--- src/rtl/tile_stream_unpacker.sv ---
// Captures loader tiles into a small FIFO and streams them out as LANES-wide
// beats, trimmed to the requested element count, with last/done signalling.
module tile_stream_unpacker #(
  parameter int unsigned TILE_WIDTH = 256,
  parameter int unsigned DATA_WIDTH = 8,
  parameter int unsigned LANES      = 4,
  parameter int unsigned FIFO_DEPTH = 2
) (
  input  logic                             clk,
  input  logic                             rst,
  input  logic                             start,
  input  logic [19:0]                      length,
  input  logic [TILE_WIDTH-1:0]            tile_in,
  input  logic                             tile_valid,
  output logic                             tile_ready,
  output logic [LANES*DATA_WIDTH-1:0]      out_data,
  output logic                             out_valid,
  input  logic                             out_ready,
  output logic                             out_last,
  output logic [$clog2(LANES+1)-1:0]       out_count,
  output logic                             done,
  output logic                             overflow
);

  localparam int unsigned BEAT_BITS = LANES * DATA_WIDTH;
  localparam int unsigned BEATS     = TILE_WIDTH / BEAT_BITS;
  localparam int unsigned BEAT_W    = (BEATS > 1) ? $clog2(BEATS) : 1;
  localparam int unsigned PTR_W     = (FIFO_DEPTH > 1) ? $clog2(FIFO_DEPTH) : 1;
  localparam int unsigned CNT_W     = $clog2(FIFO_DEPTH + 1);
  localparam int unsigned LEN_W     = 20;
  localparam int unsigned OCNT_W    = $clog2(LANES + 1);

  localparam logic [1:0] S_IDLE = 2'd0;
  localparam logic [1:0] S_RUN  = 2'd1;
  localparam logic [1:0] S_DONE = 2'd2;

  logic [1:0]            state_q, state_d;
  logic [LEN_W-1:0]      rem_q, rem_d;
  logic [BEAT_W-1:0]     beat_idx_q, beat_idx_d;
  logic                  done_q, done_d;
  logic                  overflow_q, overflow_d;
  logic [CNT_W-1:0]      count_q, count_d;
  logic [PTR_W-1:0]      rd_ptr_q, rd_ptr_d;
  logic [PTR_W-1:0]      wr_ptr_q, wr_ptr_d;
  logic [TILE_WIDTH-1:0] mem_q [FIFO_DEPTH];
  logic [TILE_WIDTH-1:0] mem_d [FIFO_DEPTH];

  logic                  flush_c;
  logic                  pop_c;
  logic                  push_c;
  logic                  hs_c;
  logic [TILE_WIDTH-1:0] head_c;
  logic [BEATS-1:0][LANES-1:0][DATA_WIDTH-1:0] beat_view_c;
  logic [LANES-1:0][DATA_WIDTH-1:0]            cur_beat_c;

  function automatic logic [PTR_W-1:0] ptr_inc(input logic [PTR_W-1:0] p);
    return (p == PTR_W'(FIFO_DEPTH - 1)) ? '0 : p + PTR_W'(1);
  endfunction

  // Beat view of the head tile: element 0 sits at the tile MSB.
  assign head_c = mem_q[rd_ptr_q];
  for (genvar b = 0; b < BEATS; b++) begin : g_beat
    for (genvar l = 0; l < LANES; l++) begin : g_lane
      assign beat_view_c[b][l] =
        head_c[TILE_WIDTH-1-(b*LANES+l)*DATA_WIDTH -: DATA_WIDTH];
    end
  end
  assign cur_beat_c = beat_view_c[beat_idx_q];

  assign out_valid  = (state_q == S_RUN) && (count_q != '0);
  assign out_count  = !out_valid ? '0 :
                      (rem_q < LEN_W'(LANES)) ? OCNT_W'(rem_q) : OCNT_W'(LANES);
  assign out_last   = out_valid && (rem_q <= LEN_W'(LANES));
  assign hs_c       = out_valid && out_ready;
  assign tile_ready = (count_q < CNT_W'(FIFO_DEPTH));
  assign done       = done_q;
  assign overflow   = overflow_q;

  // Lanes past the remaining element count are zeroed.
  for (genvar i = 0; i < LANES; i++) begin : g_out
    assign out_data[i*DATA_WIDTH +: DATA_WIDTH] =
      (out_valid && (rem_q > LEN_W'(i))) ? cur_beat_c[i] : '0;
  end

  always_comb begin
    state_d    = state_q;
    rem_d      = rem_q;
    beat_idx_d = beat_idx_q;
    overflow_d = overflow_q;
    flush_c    = 1'b0;
    pop_c      = 1'b0;
    push_c     = 1'b0;
    count_d    = count_q;
    rd_ptr_d   = rd_ptr_q;
    wr_ptr_d   = wr_ptr_q;
    mem_d      = mem_q;

    case (state_q)
      S_IDLE: begin
        if (start) begin
          rem_d      = length;
          beat_idx_d = '0;
          overflow_d = 1'b0;
          flush_c    = 1'b1;
          state_d    = (length != '0) ? S_RUN : S_DONE;
        end
      end
      S_RUN: begin
        if (hs_c) begin
          rem_d = rem_q - LEN_W'(out_count);
          if (out_last) begin
            pop_c      = 1'b1;
            beat_idx_d = '0;
            state_d    = S_DONE;
          end else if (beat_idx_q == BEAT_W'(BEATS - 1)) begin
            pop_c      = 1'b1;
            beat_idx_d = '0;
          end else begin
            beat_idx_d = beat_idx_q + BEAT_W'(1);
          end
        end
      end
      S_DONE: begin
        flush_c = 1'b1;
        state_d = S_IDLE;
      end
      default: state_d = S_IDLE;
    endcase

    done_d = (state_d == S_DONE);

    // A tile arriving alongside a flush survives as the new first entry.
    if (flush_c) begin
      rd_ptr_d = '0;
      if (tile_valid) begin
        mem_d[0] = tile_in;
        wr_ptr_d = ptr_inc('0);
        count_d  = CNT_W'(1);
      end else begin
        wr_ptr_d = '0;
        count_d  = '0;
      end
    end else begin
      push_c = tile_valid && ((count_q < CNT_W'(FIFO_DEPTH)) || pop_c);
      if (pop_c) begin
        rd_ptr_d = ptr_inc(rd_ptr_q);
      end
      if (push_c) begin
        mem_d[wr_ptr_q] = tile_in;
        wr_ptr_d        = ptr_inc(wr_ptr_q);
      end
      if (tile_valid && !push_c) begin
        overflow_d = 1'b1;
      end
      count_d = count_q + CNT_W'(push_c) - CNT_W'(pop_c);
    end
  end

  always_ff @(posedge clk) begin
    if (rst) begin
      state_q    <= S_IDLE;
      rem_q      <= '0;
      beat_idx_q <= '0;
      done_q     <= 1'b0;
      overflow_q <= 1'b0;
      count_q    <= '0;
      rd_ptr_q   <= '0;
      wr_ptr_q   <= '0;
    end else begin
      state_q    <= state_d;
      rem_q      <= rem_d;
      beat_idx_q <= beat_idx_d;
      done_q     <= done_d;
      overflow_q <= overflow_d;
      count_q    <= count_d;
      rd_ptr_q   <= rd_ptr_d;
      wr_ptr_q   <= wr_ptr_d;
    end
  end

  // Tile storage carries no reset; occupancy is tracked by count_q.
  always_ff @(posedge clk) begin
    mem_q <= mem_d;
  end

endmodule

--- config.mk ---
export PLATFORM = asap7
export DESIGN_NAME = tile_stream_unpacker
export DESIGN_NICKNAME = d
export VERILOG_FILES = /design/src/rtl/tile_stream_unpacker.sv
export SDC_FILE = /design/constraint.sdc
export NUM_CORES = 1
export LEC_CHECK = 0
export BUFFER_PORTS_ARGS = -buffer_cell BUFx2_ASAP7_75t_R
export CAP_MARGIN = 0
export CORE_ASPECT_RATIO = 1.5
export CORE_MARGIN = 1
export CORE_UTILIZATION = 35
export CORNER = BC
export DETAILED_ROUTE_END_ITERATION = 6
export PLACE_DENSITY_LB_ADDON = 0.15
export SKIP_CTS_REPAIR_TIMING = 1
export SLEW_MARGIN = 40
export SYNTH_ARGS = -nofsm -noshare
export SYNTH_HDL_FRONTEND = slang
export SYNTH_SLANG_ARGS = --single-unit
--- constraint.sdc ---
# times in ps, capacitances in fF
create_clock -name clk -period 425 [get_ports clk]
set_input_delay 42.5 -clock clk [delete_from_list [all_inputs] [get_ports clk]]
set_output_delay 42.5 -clock clk [all_outputs]
set_load 2 [all_outputs]
Yosys cells after proc, flatten, opt, wreduce, memory -nomap -nowiden
Index checks and enable logic that the tools add are counted.

storage, ports and cells
  register bits after elaboration = 543
  word-level logic and storage cells = 105
  output and inout bits = 40
  input bits = 281

operators by class
  reduce and logical (&&, ||, !) cells = 21
  $lt $le $gt $ge = 11
  add/sub/neg operators = 6
  bitwise gates (word level) = 3
  muxes and demuxes = 47
  eq/ne operators = 7

operators by type and width
  operator                                                        number
  two-way mux 256 bit                                             6
  bitwise mux 512 bit                                             1
  two-way mux 512 bit                                             1
  demux 256 bit (select 1 bit)                                    1
  binary-select mux 32 bit (select 3 bit)                         1
  greater-than comparator 20 x 1 -> 1 bit, second input constant  2
  greater-than comparator 20 x 2 -> 1 bit, second input constant  2
  two-way mux 20 bit                                              2
  one-hot mux 20 bit (2 select lines)                             1
  two-way mux 32 bit                                              1
  two-way mux 8 bit                                               4
  <= comparator 20 x 3 -> 1 bit, second input constant            1
  less-than comparator 20 x 3 -> 1 bit, second input constant     1
  nonzero test 20 bit                                             1
  subtractor 20 x 3 -> 20 bit                                     1
  two-way mux 3 bit                                               6
  two-way mux 1 bit                                               15
  logical AND 1 bit                                               10
  two-way mux 2 bit                                               5
  != test 2 bit, second input constant                            3
  one-hot mux 3 bit (2 select lines)                              1
  nonzero test 2 bit                                              3
  equality test 2 bit, second input constant                      2
  >= comparator 2 bit, second input constant                      2
  other kinds (19)                                                22

Depth between registers and ports, before layout
Gate-level depths: netlist of run 1.

  depth after elaboration = 12
  depth in mapped cells = 10
  depth with buffers taken out = 7

Worst setup path before layout of run 1
Ideal clock, no wire load.

  path kind = register to register
  start = register count_q[1]
  end = register mem_q[280] (netlist bit)
  setup time = 13.7 ps
  data arrival time = 253.6 ps
  data required time = 411.3 ps
  path buffers = 3
  stages on the path, launching flop included = 11
  setup slack = 157.7 ps
  clock period less this slack = 267.3 ps
  path through = DFFHQNx1 > AND2x2 > OR3x1 > INVx1 > AND5x2 > OAI21x1 > AND2x2 > BUFx2 > BUFx6f > BUFx6f > OAI22x1

on the way
  longest elaborated chain between the ends = 10
  elaborated cells on any way between the ends = 12
  those cells by class = order compare (1); mux (3); reduce/logical (8)

ends and longest elaborated chain
  item                                      line  source
  start, declared                           42    logic [CNT_W-1:0] count_q, count_d;
  start signal, assigned                    175   count_q <= count_d;
  nonzero test 2 bit                        70    assign out_valid = (state_q == S_RUN) && (count_q != '0);
  logical AND 1 bit                         70
  logical AND 1 bit                         73    assign out_last = out_valid && (rem_q <= LEN_W'(LANES));
  two-way mux 1 bit                         111   if (out_last) begin
  two-way mux 1 bit                         109   if (hs_c) begin
  two-way mux 1 bit                         98    case (state_q)
  logical OR 1 bit (*)                      144   push_c = tile_valid && ((count_q < CNT_W'(FIFO_DEPTH)) || pop_c);
  logical AND 1 bit (*)                     144
  nonzero test 2 bit (no source line) (*)   -
  AND reduction 2 bit (no source line) (*)  -
  end signal, assigned                      183   mem_q <= mem_d;
  end, declared                             45    logic [TILE_WIDTH-1:0] mem_q [FIFO_DEPTH];

Every way passes the cells marked *; elsewhere a longest branch is shown, timed or not.
A chain may end at the register's enable or synchronous reset.

Final worst setup path of run 1
  start = register beat_idx_q[0]
  end = output port out_data[0]

on the way
  longest elaborated chain between the ends = 3

ends and longest elaborated chain
  item                                      line  source
  start, declared                           39    logic [BEAT_W-1:0] beat_idx_q, beat_idx_d;
  start signal, assigned                    172   beat_idx_q <= beat_idx_d;
  binary-select mux 32 bit (select 3 bit)   68    assign cur_beat_c = beat_view_c[beat_idx_q];
  two-way mux 32 bit (not written as such)  68
  two-way mux 8 bit                         82    (out_valid && (rem_q > LEN_W'(i))) ? cur_beat_c[i] : '0;
  end, declared                             16    output logic [LANES*DATA_WIDTH-1:0] out_data,

Every way passes these cells. The select of a mux whose other input is x is not followed.

==> run_results.csv, run 1 <==
group,metric,value,unit
outcome,status,"finished with violations",
outcome,violations,"negative hold slack",
global_routing,grt_first_pass_wirelength,16230,um
synthesis,synthArstFlopShare,0,%
pwr,powerDensity,13090,nW/um^2
cts,cts_tree,"done",
sta,tightest_slew,183.6,ps
placement,dpl.hpwl,8577,um
global_routing,grt_pass1_vias,24580,
pwr,p_leak,283.6,nW
cts,cts.sinks,542,
worst_hold_path,hold_path_class,"in -> reg",
sta,fmax,2424,MHz
synthesis,synth.most_common_cell,"DFFHQNx1",
layout,drive_above_1_share,38.81,%
detailed_routing,wire_per_inst,2.847,um
sta,fin_skew,11.09,ps
cts,clock_path_buffers,3,
synthesis,seq_area_frac_synth,40.73,%
synthesis,yosysTopAreaCell,"DFFHQNx1",
setup_path,cp_cell_sequence,"BUFx4f > BUFx6f > NAND2x1 > OA211x2 > OR3x1 > AND4x1 > BUFx2",
pwr,peakVddDrop,0.008233,V
pwr,finalPower,6.158,mW
placement,gp_congestion,0.5839,
detailed_routing,vias,30590,
setup_path,start_kind,"flop",
cts,h-tree-depth,1,
layout,antenna_cells,0,
sta,rsz0062_at_grt,"false",
detailed_routing,viasPerCell,7.351,
synthesis,yosys-top-cells-area,"DFFHQNx1 (41%), OAI22x1 (9.7%), NAND2x1 (9.6%), AO21x1 (7.0%), NOR2x1 (6.0%)",
cts,clk_pin_slew,21,ps
synthesis,synth_nets,3165,
setup_path,crit_path_max_incr_delay,65,ps
layout,fin_util,42.86,%
synthesis,synth_commonest_cells,"DFFHQNx1 (542), NAND2x1 (425), AO21x1 (312)",
detailed_routing,drc,0,
floorplanning,die-area,1249,um^2
layout,final.fill_count,5635,
sta,slew_viol_final,0,
sta,period_needed,412.6,ps
detailed_routing,routed_wl,11850,um
detailed_routing,ant_nets,0,
sta,whs,-21.86,ps
floorplanning,die_w,29.19,um
sta,setup_viol,0,
placement,dpl_cell_area,406.1,um^2
layout,nNetsFinal,4045,
synthesis,synthCells,2884,
sta,period_share,97.09,%
cts,cts_made_buffers,27,
layout,design_area,470.6,um^2
floorplanning,ios,321,
cts,cts_root_buf,"BUFx8",
synthesis,synth_flop_cell,"DFFHQNx1",
run,drv_cap,0,
sta,max_slew_margin,42.62,%
floorplanning,initial_core_util,35.34,%
setup_path,cp_max_fo,73,
floorplanning,die_h,42.78,um
synthesis,synth_top_area_share,40.73,%
floorplanning,row_count,150,
layout,instances_no_fill,4161,
setup_path,arrival,370,ps
detailed_routing,first_pass_iters,4,
detailed_routing,first_iter_violations,571,
setup_path,cp_slowest_cell,"DFFHQNx3",
global_routing,grt_usage,10.65,%
setup_path,cp-end-kind,"primary output",
synthesis,ys_warn_count,1,
global_routing,grt_max_degree,93,
cts,clock_latency,81,ps
synthesis,ys_seq_elements,542,
synthesis,ys_types,34,
setup_path,cp.required,383,ps
floorplanning,core,1098,um^2
setup_path,worstSetupPathType,"reg -> out",
layout,area_growth,21.27,%
synthesis,syn_avg_cell_area,0.1345,um^2
synthesis,netlist_area,388.0,um^2
sta,hold_viol_final,158,
placement,port_buffers,320,
placement,place_inst,3405,
global_routing,grt_overflow,0,
-- cells by family after synthesis --
family                    after synthesis  synth area share, %
and+or+nand+nor                       972                22.26
AOI/OAI and AO/OA                     943                28.34
buffers and inverters                 425                8.582
DFF                                   542                40.73
xor gates and xnor gates                2              0.08266
-- worst max-delay path: cells and delay by family (launching register included) --
family | cells | cell delay (ps)
buf+inv | 3 | 76
simple gates | 3 | 68
compound gates | 1 | 23
flops | 1 | 65
-- per-stage QoR --
| step | TNS (ps) | setup WS [ps] |
|---|---|---|
| finish | 0 | 12.39 |
| global route | 0 | 4.555 |
| CTS | -29.23 | -7.706 |
| detailed placement | 0 | 83.52 |
| global placement | 0 | 81.96 |
| floorplan | 0 | 157.7 |
-- where the power goes --
part	internal [mW]	leakage (nW)	total (mW)	switching, mW
logic	0.951	188	1.71	0.756
registers	2.64	84.4	2.99	0.357
clock network	0.752	11.5	1.46	0.706
-- final timing paths --
path	startpoint	endpoint	slack (ps)	cells after the start
worst min register to register	mem_q[472]$_DFFE_PP_	mem_q[472]$_DFFE_PP_	35	1
worst max-delay path	beat_idx_q[0]$_SDFFE_PP0P_	out_data[0]	12	7
worst max register to register	count_q[1]$_SDFF_PP0_	mem_q[81]$_DFFE_PP_	60	10
worst min-delay path	tile_in[163]	mem_q[419]$_DFFE_PP_	-22	3
-- flip-flops by register name, indices dropped and copies added (netlist names) --
name        cells
count_q         2
rem_q          20
wr_ptr_q        1
overflow        1
beat_idx_q      3
rd_ptr_q        1
done            1
mem_q         512
state_q         1
-- placed cells by master (no fill, tap or decap), types with 4 or more instances in the layout --
cell type,instances
DFFHQNx1,540
OAI22x1,258
BUFx8,4
AO32x1,13
BUFx16f,30
NOR2x1,266
AND3x1,29
AO21x1,312
NAND2x1,425
BUFx4f,4
BUFx6f,33
AOI21x1,14
AND2x2,16
AND4x1,30
AOI211x1,4
AO221x1,49
BUFx2,1017
OAI21x1,108
INVx3,6
INVx1,169
BUFx12,6
AND5x1,5
OA21x2,19
OR2x2,107
BUFx3,50
OA211x2,159
OR3x1,82
-- per-layer routing --
metal  track usage (%)  vias to the layer above  routed length [um]
M7                   0                        -                   0
M6                   0                        0                   0
M5               2.152                        0                 293
M4               3.678                      193                1069
M3               21.49                     1705                5837
M2               24.52                    16980                4648
M1                   -                    11710                   -
-- layout make-up --
cell class,instances,area [um^2],area share (%)
Timing Repair Buffer,1104,85.25,18.12
Clock inverter,8,0.7144,0.1518
Tap cell,376,10.96,2.330
Sequential cell,542,158.1,33.60
Clock buffer,42,11.14,2.367
Multi-Input combinational cell,1917,196.8,41.82
Inverter,172,7.582,1.611
Power figures use the tool's default switching activity.
==> run 2, diff against run 1 <==
MAX_ROUTING_LAYER = M5   (was unset)
==> run 2 against run 1 <==
Effect of this change: the run still ends with negative hold slack unresolved; via count shrank 0.41%; global-route usage grew 3.3 points; fmax grew 1.6%; register-to-register slack gained 5 ps.
==> run_results.csv, run 2 (same netlist as run 1, synthesis figures left out) <==
group,metric,value,unit
floorplanning,die_w,29.19,um
detailed_routing,drc,0,
cts,h-tree-depth,1,
global_routing,grt_first_pass_wirelength,16330,um
cts,cts.sinks,542,
detailed_routing,viasPerCell,7.337,
cts,cts_root_buf,"BUFx8",
run,drv_cap,0,
placement,dpl_cell_area,405.5,um^2
floorplanning,die-area,1249,um^2
global_routing,busiest_layer,"M2",
layout,instances_no_fill,4152,
placement,dpl.hpwl,8538,um
pwr,p_leak,282.9,nW
setup_path,crit_path_max_incr_delay,56,ps
placement,pre_cts_slack,89.41,ps
placement,place_inst,3399,
worst_hold_path,hold_path_class,"in -> reg",
global_routing,grt_util_m4,3.415,%
placement,gp_congestion,0.6239,
setup_path,worst-path-buf-inv,3,
layout,layout_common_cells,"BUFx2 (1015), DFFHQNx1 (540), NAND2x1 (425)",
sta,setup_viol,0,
layout,area_growth,21.17,%
global_routing,grt_max_degree,94,
cts,clock_latency,80,ps
layout,largest-register,"mem_q",
detailed_routing,vias,30460,
detailed_routing,wire_per_inst,2.870,um
global_routing,grt_usage,13.90,%
setup_path,start_kind,"flop",
setup_path,cp_num_cells,7,
pwr,peakVddDrop,0.007924,V
sta,setup_ws,18.76,ps
sta,slew_viol_final,0,
layout,antenna_cells,0,
layout,drive_above_1_share,38.59,%
layout,design_area,470.2,um^2
cts,clk_pin_slew,20,ps
cts,cts_made_buffers,28,
setup_path,cp.required,383,ps
setup_path,path_delay_family,"buffers and inverters",
setup_path,path_common_cell,"BUFx3",
placement,port_buffers,320,
sta,hold_viol_final,155,
cts,clock_path_buffers,3,
layout,nNetsFinal,4035,
global_routing,grt_overflow,0,
sta,fmax,2462,MHz
sta,rsz0062_at_grt,"false",
sta,period_share,95.58,%
floorplanning,ios,321,
outcome,status,"finished with violations",
detailed_routing,first_pass_iters,4,
global_routing,grtUsagem2,24.65,%
sta,whs,-22.27,ps
sta,max_slew_margin,55.92,%
floorplanning,die_h,42.78,um
setup_path,cp_slowest_cell,"AO221x1",
setup_path,cp_cell_sequence,"BUFx3 > NOR2x1 > BUFx3 > AO221x1 > OR3x1 > AND4x1 > BUFx2",
layout,fin_util,42.82,%
pwr,powerDensity,13150,nW/um^2
setup_path,arrival,364,ps
setup_path,cp_max_fo,54,
setup_path,worstSetupPathType,"reg -> out",
layout,largest_reg_flops,512,
setup_path,reg2reg_depth,8,
floorplanning,core,1098,um^2
layout,final_common_cell,"BUFx2",
global_routing,m3_usage,21.85,%
cts,cts_tree,"done",
sta,period_needed,406.2,ps
detailed_routing,ant_nets,0,
detailed_routing,routed_wl,11920,um
global_routing,grt_pass1_vias,24660,
sta,tightest_slew,141.1,ps
floorplanning,row_count,150,
detailed_routing,first_iter_violations,670,
setup_path,cp-end-kind,"primary output",
sta,fin_skew,9.791,ps
outcome,violations,"negative hold slack",
worst_hold_path,hold_depth,2,
floorplanning,initial_core_util,35.34,%
layout,largestRegisters,"mem_q (512), rem_q (20), beat_idx_q (3)",
-- run 2: changes by cell type in the layout (fill, tap and decap cells not counted), sizes merged --
cell,delta
INV,+4
BUF,-14
CKINVDC,+1
-- run 2: final timing paths --
kind,from,end,slack [ps]
worst max-delay path,beat_idx_q[1]$_SDFFE_PP0P_,out_data[8],19
worst min register to register,mem_q[472]$_DFFE_PP_,mem_q[472]$_DFFE_PP_,35
worst max register to register,count_q[1]$_SDFF_PP0_,mem_q[368]$_DFFE_PP_,66
worst min-delay path,tile_in[67],mem_q[67]$_DFFE_PP_,-22
-- run 2: cell type report --
class | count | area (um^2)
Fill cell | 5571 | 627.7
Multi-Input combinational cell | 1917 | 196.8
Sequential cell | 542 | 158.1
Timing Repair Buffer | 1093 | 84.45
Tap cell | 376 | 10.96
Clock buffer | 39 | 10.77
Inverter | 172 | 7.582
Clock inverter | 13 | 1.458
-- run 2: where the power goes --
| part | internal, mW | total (mW) | switching (mW) |
|---|---|---|---|
| clock | 0.739 | 1.47 | 0.733 |
| combinational | 0.958 | 1.71 | 0.757 |
| sequential | 2.64 | 2.99 | 0.359 |
-- run 2: metal layers --
layer	wire length (um)	vias to the layer above
M7	0	-
M6	0	0
M3	5987	1498
M2	4783	17070
M4	902	202
M1	-	11700
M5	243	0
-- run 2: worst register-to-register path, delay by kind of cell, from the launching register on --
family          cells  stage delay [ps]
flops               1               54
simple gates        4              139
buf+inv             2               79
compound gates      2               73
-- run 2: stage by stage --
stage | power [mW] | TNS, ps
2_1_floorplan | 4.239 | 0
3_3_place_gp | 4.453 | 0
3_5_place_dp | 4.466 | 0
4_1_cts | 5.899 | -0.6073
5_1_grt | 6.350 | 0
6_report | 6.182 | 0
==> run 3, diff against run 2 <==
ABC_CLOCK_PERIOD_IN_PS = 425   (was unset)
CORE_MARGIN = 0.75   (was 1)
PLACE_DENSITY = 0.55   (was unset)
PLACE_DENSITY_LB_ADDON = unset   (was 0.15)
==> run 3 against run 2 <==
Effect of this change: the flow still finishes with violations (negative hold slack); combinational power barely moved; non-clock buffer count rose by 2; global-route usage fell by 0.28 points; sequential cell count did not move; largest power group unchanged.
==> run_results.csv, run 3 (same netlist as run 1, synthesis figures left out) <==
group,metric,value,unit
sta,slew_viol_final,0,
placement,port_buffers,320,
floorplanning,die-area,1213,um^2
layout,layout_common_cells,"BUFx2 (1016), DFFHQNx1 (540), NAND2x1 (425)",
cts,clk_pin_slew,18,ps
layout,design_area,470.8,um^2
layout,fin_util,42.79,%
sta,setup_viol,0,
pwr,finalPower,6.217,mW
sta,setup_ws,10.50,ps
cts,h-tree-depth,1,
sta,tightest_slew,200.8,ps
worst_hold_path,hold_path_class,"in -> reg",
setup_path,cp.required,383,ps
sta,whs,-24.12,ps
sta,hold_viol_final,172,
layout,drive_above_1_share,38.59,%
cts,cts_tree,"done",
detailed_routing,ant_nets,0,
placement,dpl_cell_area,405.0,um^2
outcome,status,"finished with violations",
outcome,violations,"negative hold slack",
layout,nNetsFinal,4037,
floorplanning,initial_core_util,35.27,%
cts,clock_latency,83,ps
run,drv_cap,0,
global_routing,grt_pass1_vias,24400,
placement,gp_congestion,0.6208,
floorplanning,die_h,42.28,um
floorplanning,row_count,150,
setup_path,cp-end-kind,"primary output",
setup_path,worstSetupPathType,"reg -> out",
cts,cts_made_buffers,28,
global_routing,grt_first_pass_wirelength,15630,um
global_routing,grt_overflow,0,
layout,largest_reg_flops,512,
sta,finalSetupTns,0,ps
layout,antenna_cells,0,
layout,final_common_cell,"BUFx2",
cts,clock_path_buffers,3,
pwr,powerDensity,13210,nW/um^2
global_routing,grt_usage,13.62,%
placement,dpl.hpwl,8101,um
layout,area_growth,21.32,%
detailed_routing,wire_per_inst,2.721,um
sta,period_share,97.53,%
detailed_routing,first_pass_iters,4,
global_routing,grt_max_degree,92,
setup_path,cp_max_fo,46,
detailed_routing,routed_wl,11300,um
floorplanning,die_w,28.69,um
sta,fin_skew,12.28,ps
pwr,peakVddDrop,0.008407,V
cts,cts.sinks,542,
floorplanning,ios,321,
sta,rsz0062_at_grt,"true",
detailed_routing,drc,0,
layout,largest-register,"mem_q",
pwr,p_leak,283.3,nW
sta,fmax,2413,MHz
layout,instances_no_fill,4154,
placement,place_inst,3402,
cts,cts_root_buf,"BUFx8",
floorplanning,core,1100,um^2
setup_path,start_kind,"flop",
layout,largestRegisters,"mem_q (512), rem_q (20), beat_idx_q (3)",
placement,pre_cts_slack,83.35,ps
detailed_routing,vias,30210,
sta,period_needed,414.5,ps
detailed_routing,first_iter_violations,725,
detailed_routing,viasPerCell,7.272,
sta,max_slew_margin,37.26,%
setup_path,arrival,372,ps
## run 3: cell type report
type | count | area [um^2]
Clock inverter | 10 | 1.677
Multi-Input combinational cell | 1917 | 196.8
Clock buffer | 42 | 11.55
Fill cell | 5576 | 629.3
Tap cell | 376 | 10.96
Sequential cell | 542 | 158.1
Timing Repair Buffer | 1095 | 84.11
Inverter | 172 | 7.582
## run 3: routing by layer
layer | share of wire (%) | GRT usage, % | routed length [um]
M7 | 0 | - | 0
M6 | 0 | - | 0
M5 | 2.2 | 2.195 | 251
M4 | 8.0 | 2.653 | 902
M3 | 50 | 21.08 | 5647
M2 | 40 | 25.06 | 4499
## run 3: power breakdown
part	internal [mW]	total, mW	switching, mW
Sequential	2.64	3.00	0.359
Combinational	0.953	1.69	0.742
Clock	0.795	1.53	0.732
## run 3: critical path: stages (launching register included)
cell      delay (ps)
DFFHQNx3          70
BUFx4             48
OA211x2           54
OR3x1             21
AND3x1            22
OA21x2            24
BUFx2             17
## run 3: worst paths after layout
kind	start	end	slack [ps]	cells past startpoint
worst max-delay path	beat_idx_q[0]$_SDFFE_PP0P_	out_data[19]	10	6
worst min-delay path	tile_in[69]	mem_q[69]$_DFFE_PP_	-24	2
worst max register to register	count_q[1]$_SDFF_PP0_	mem_q[477]$_DFFE_PP_	55	8
worst min register to register	mem_q[340]$_DFFE_PP_	mem_q[340]$_DFFE_PP_	35	1
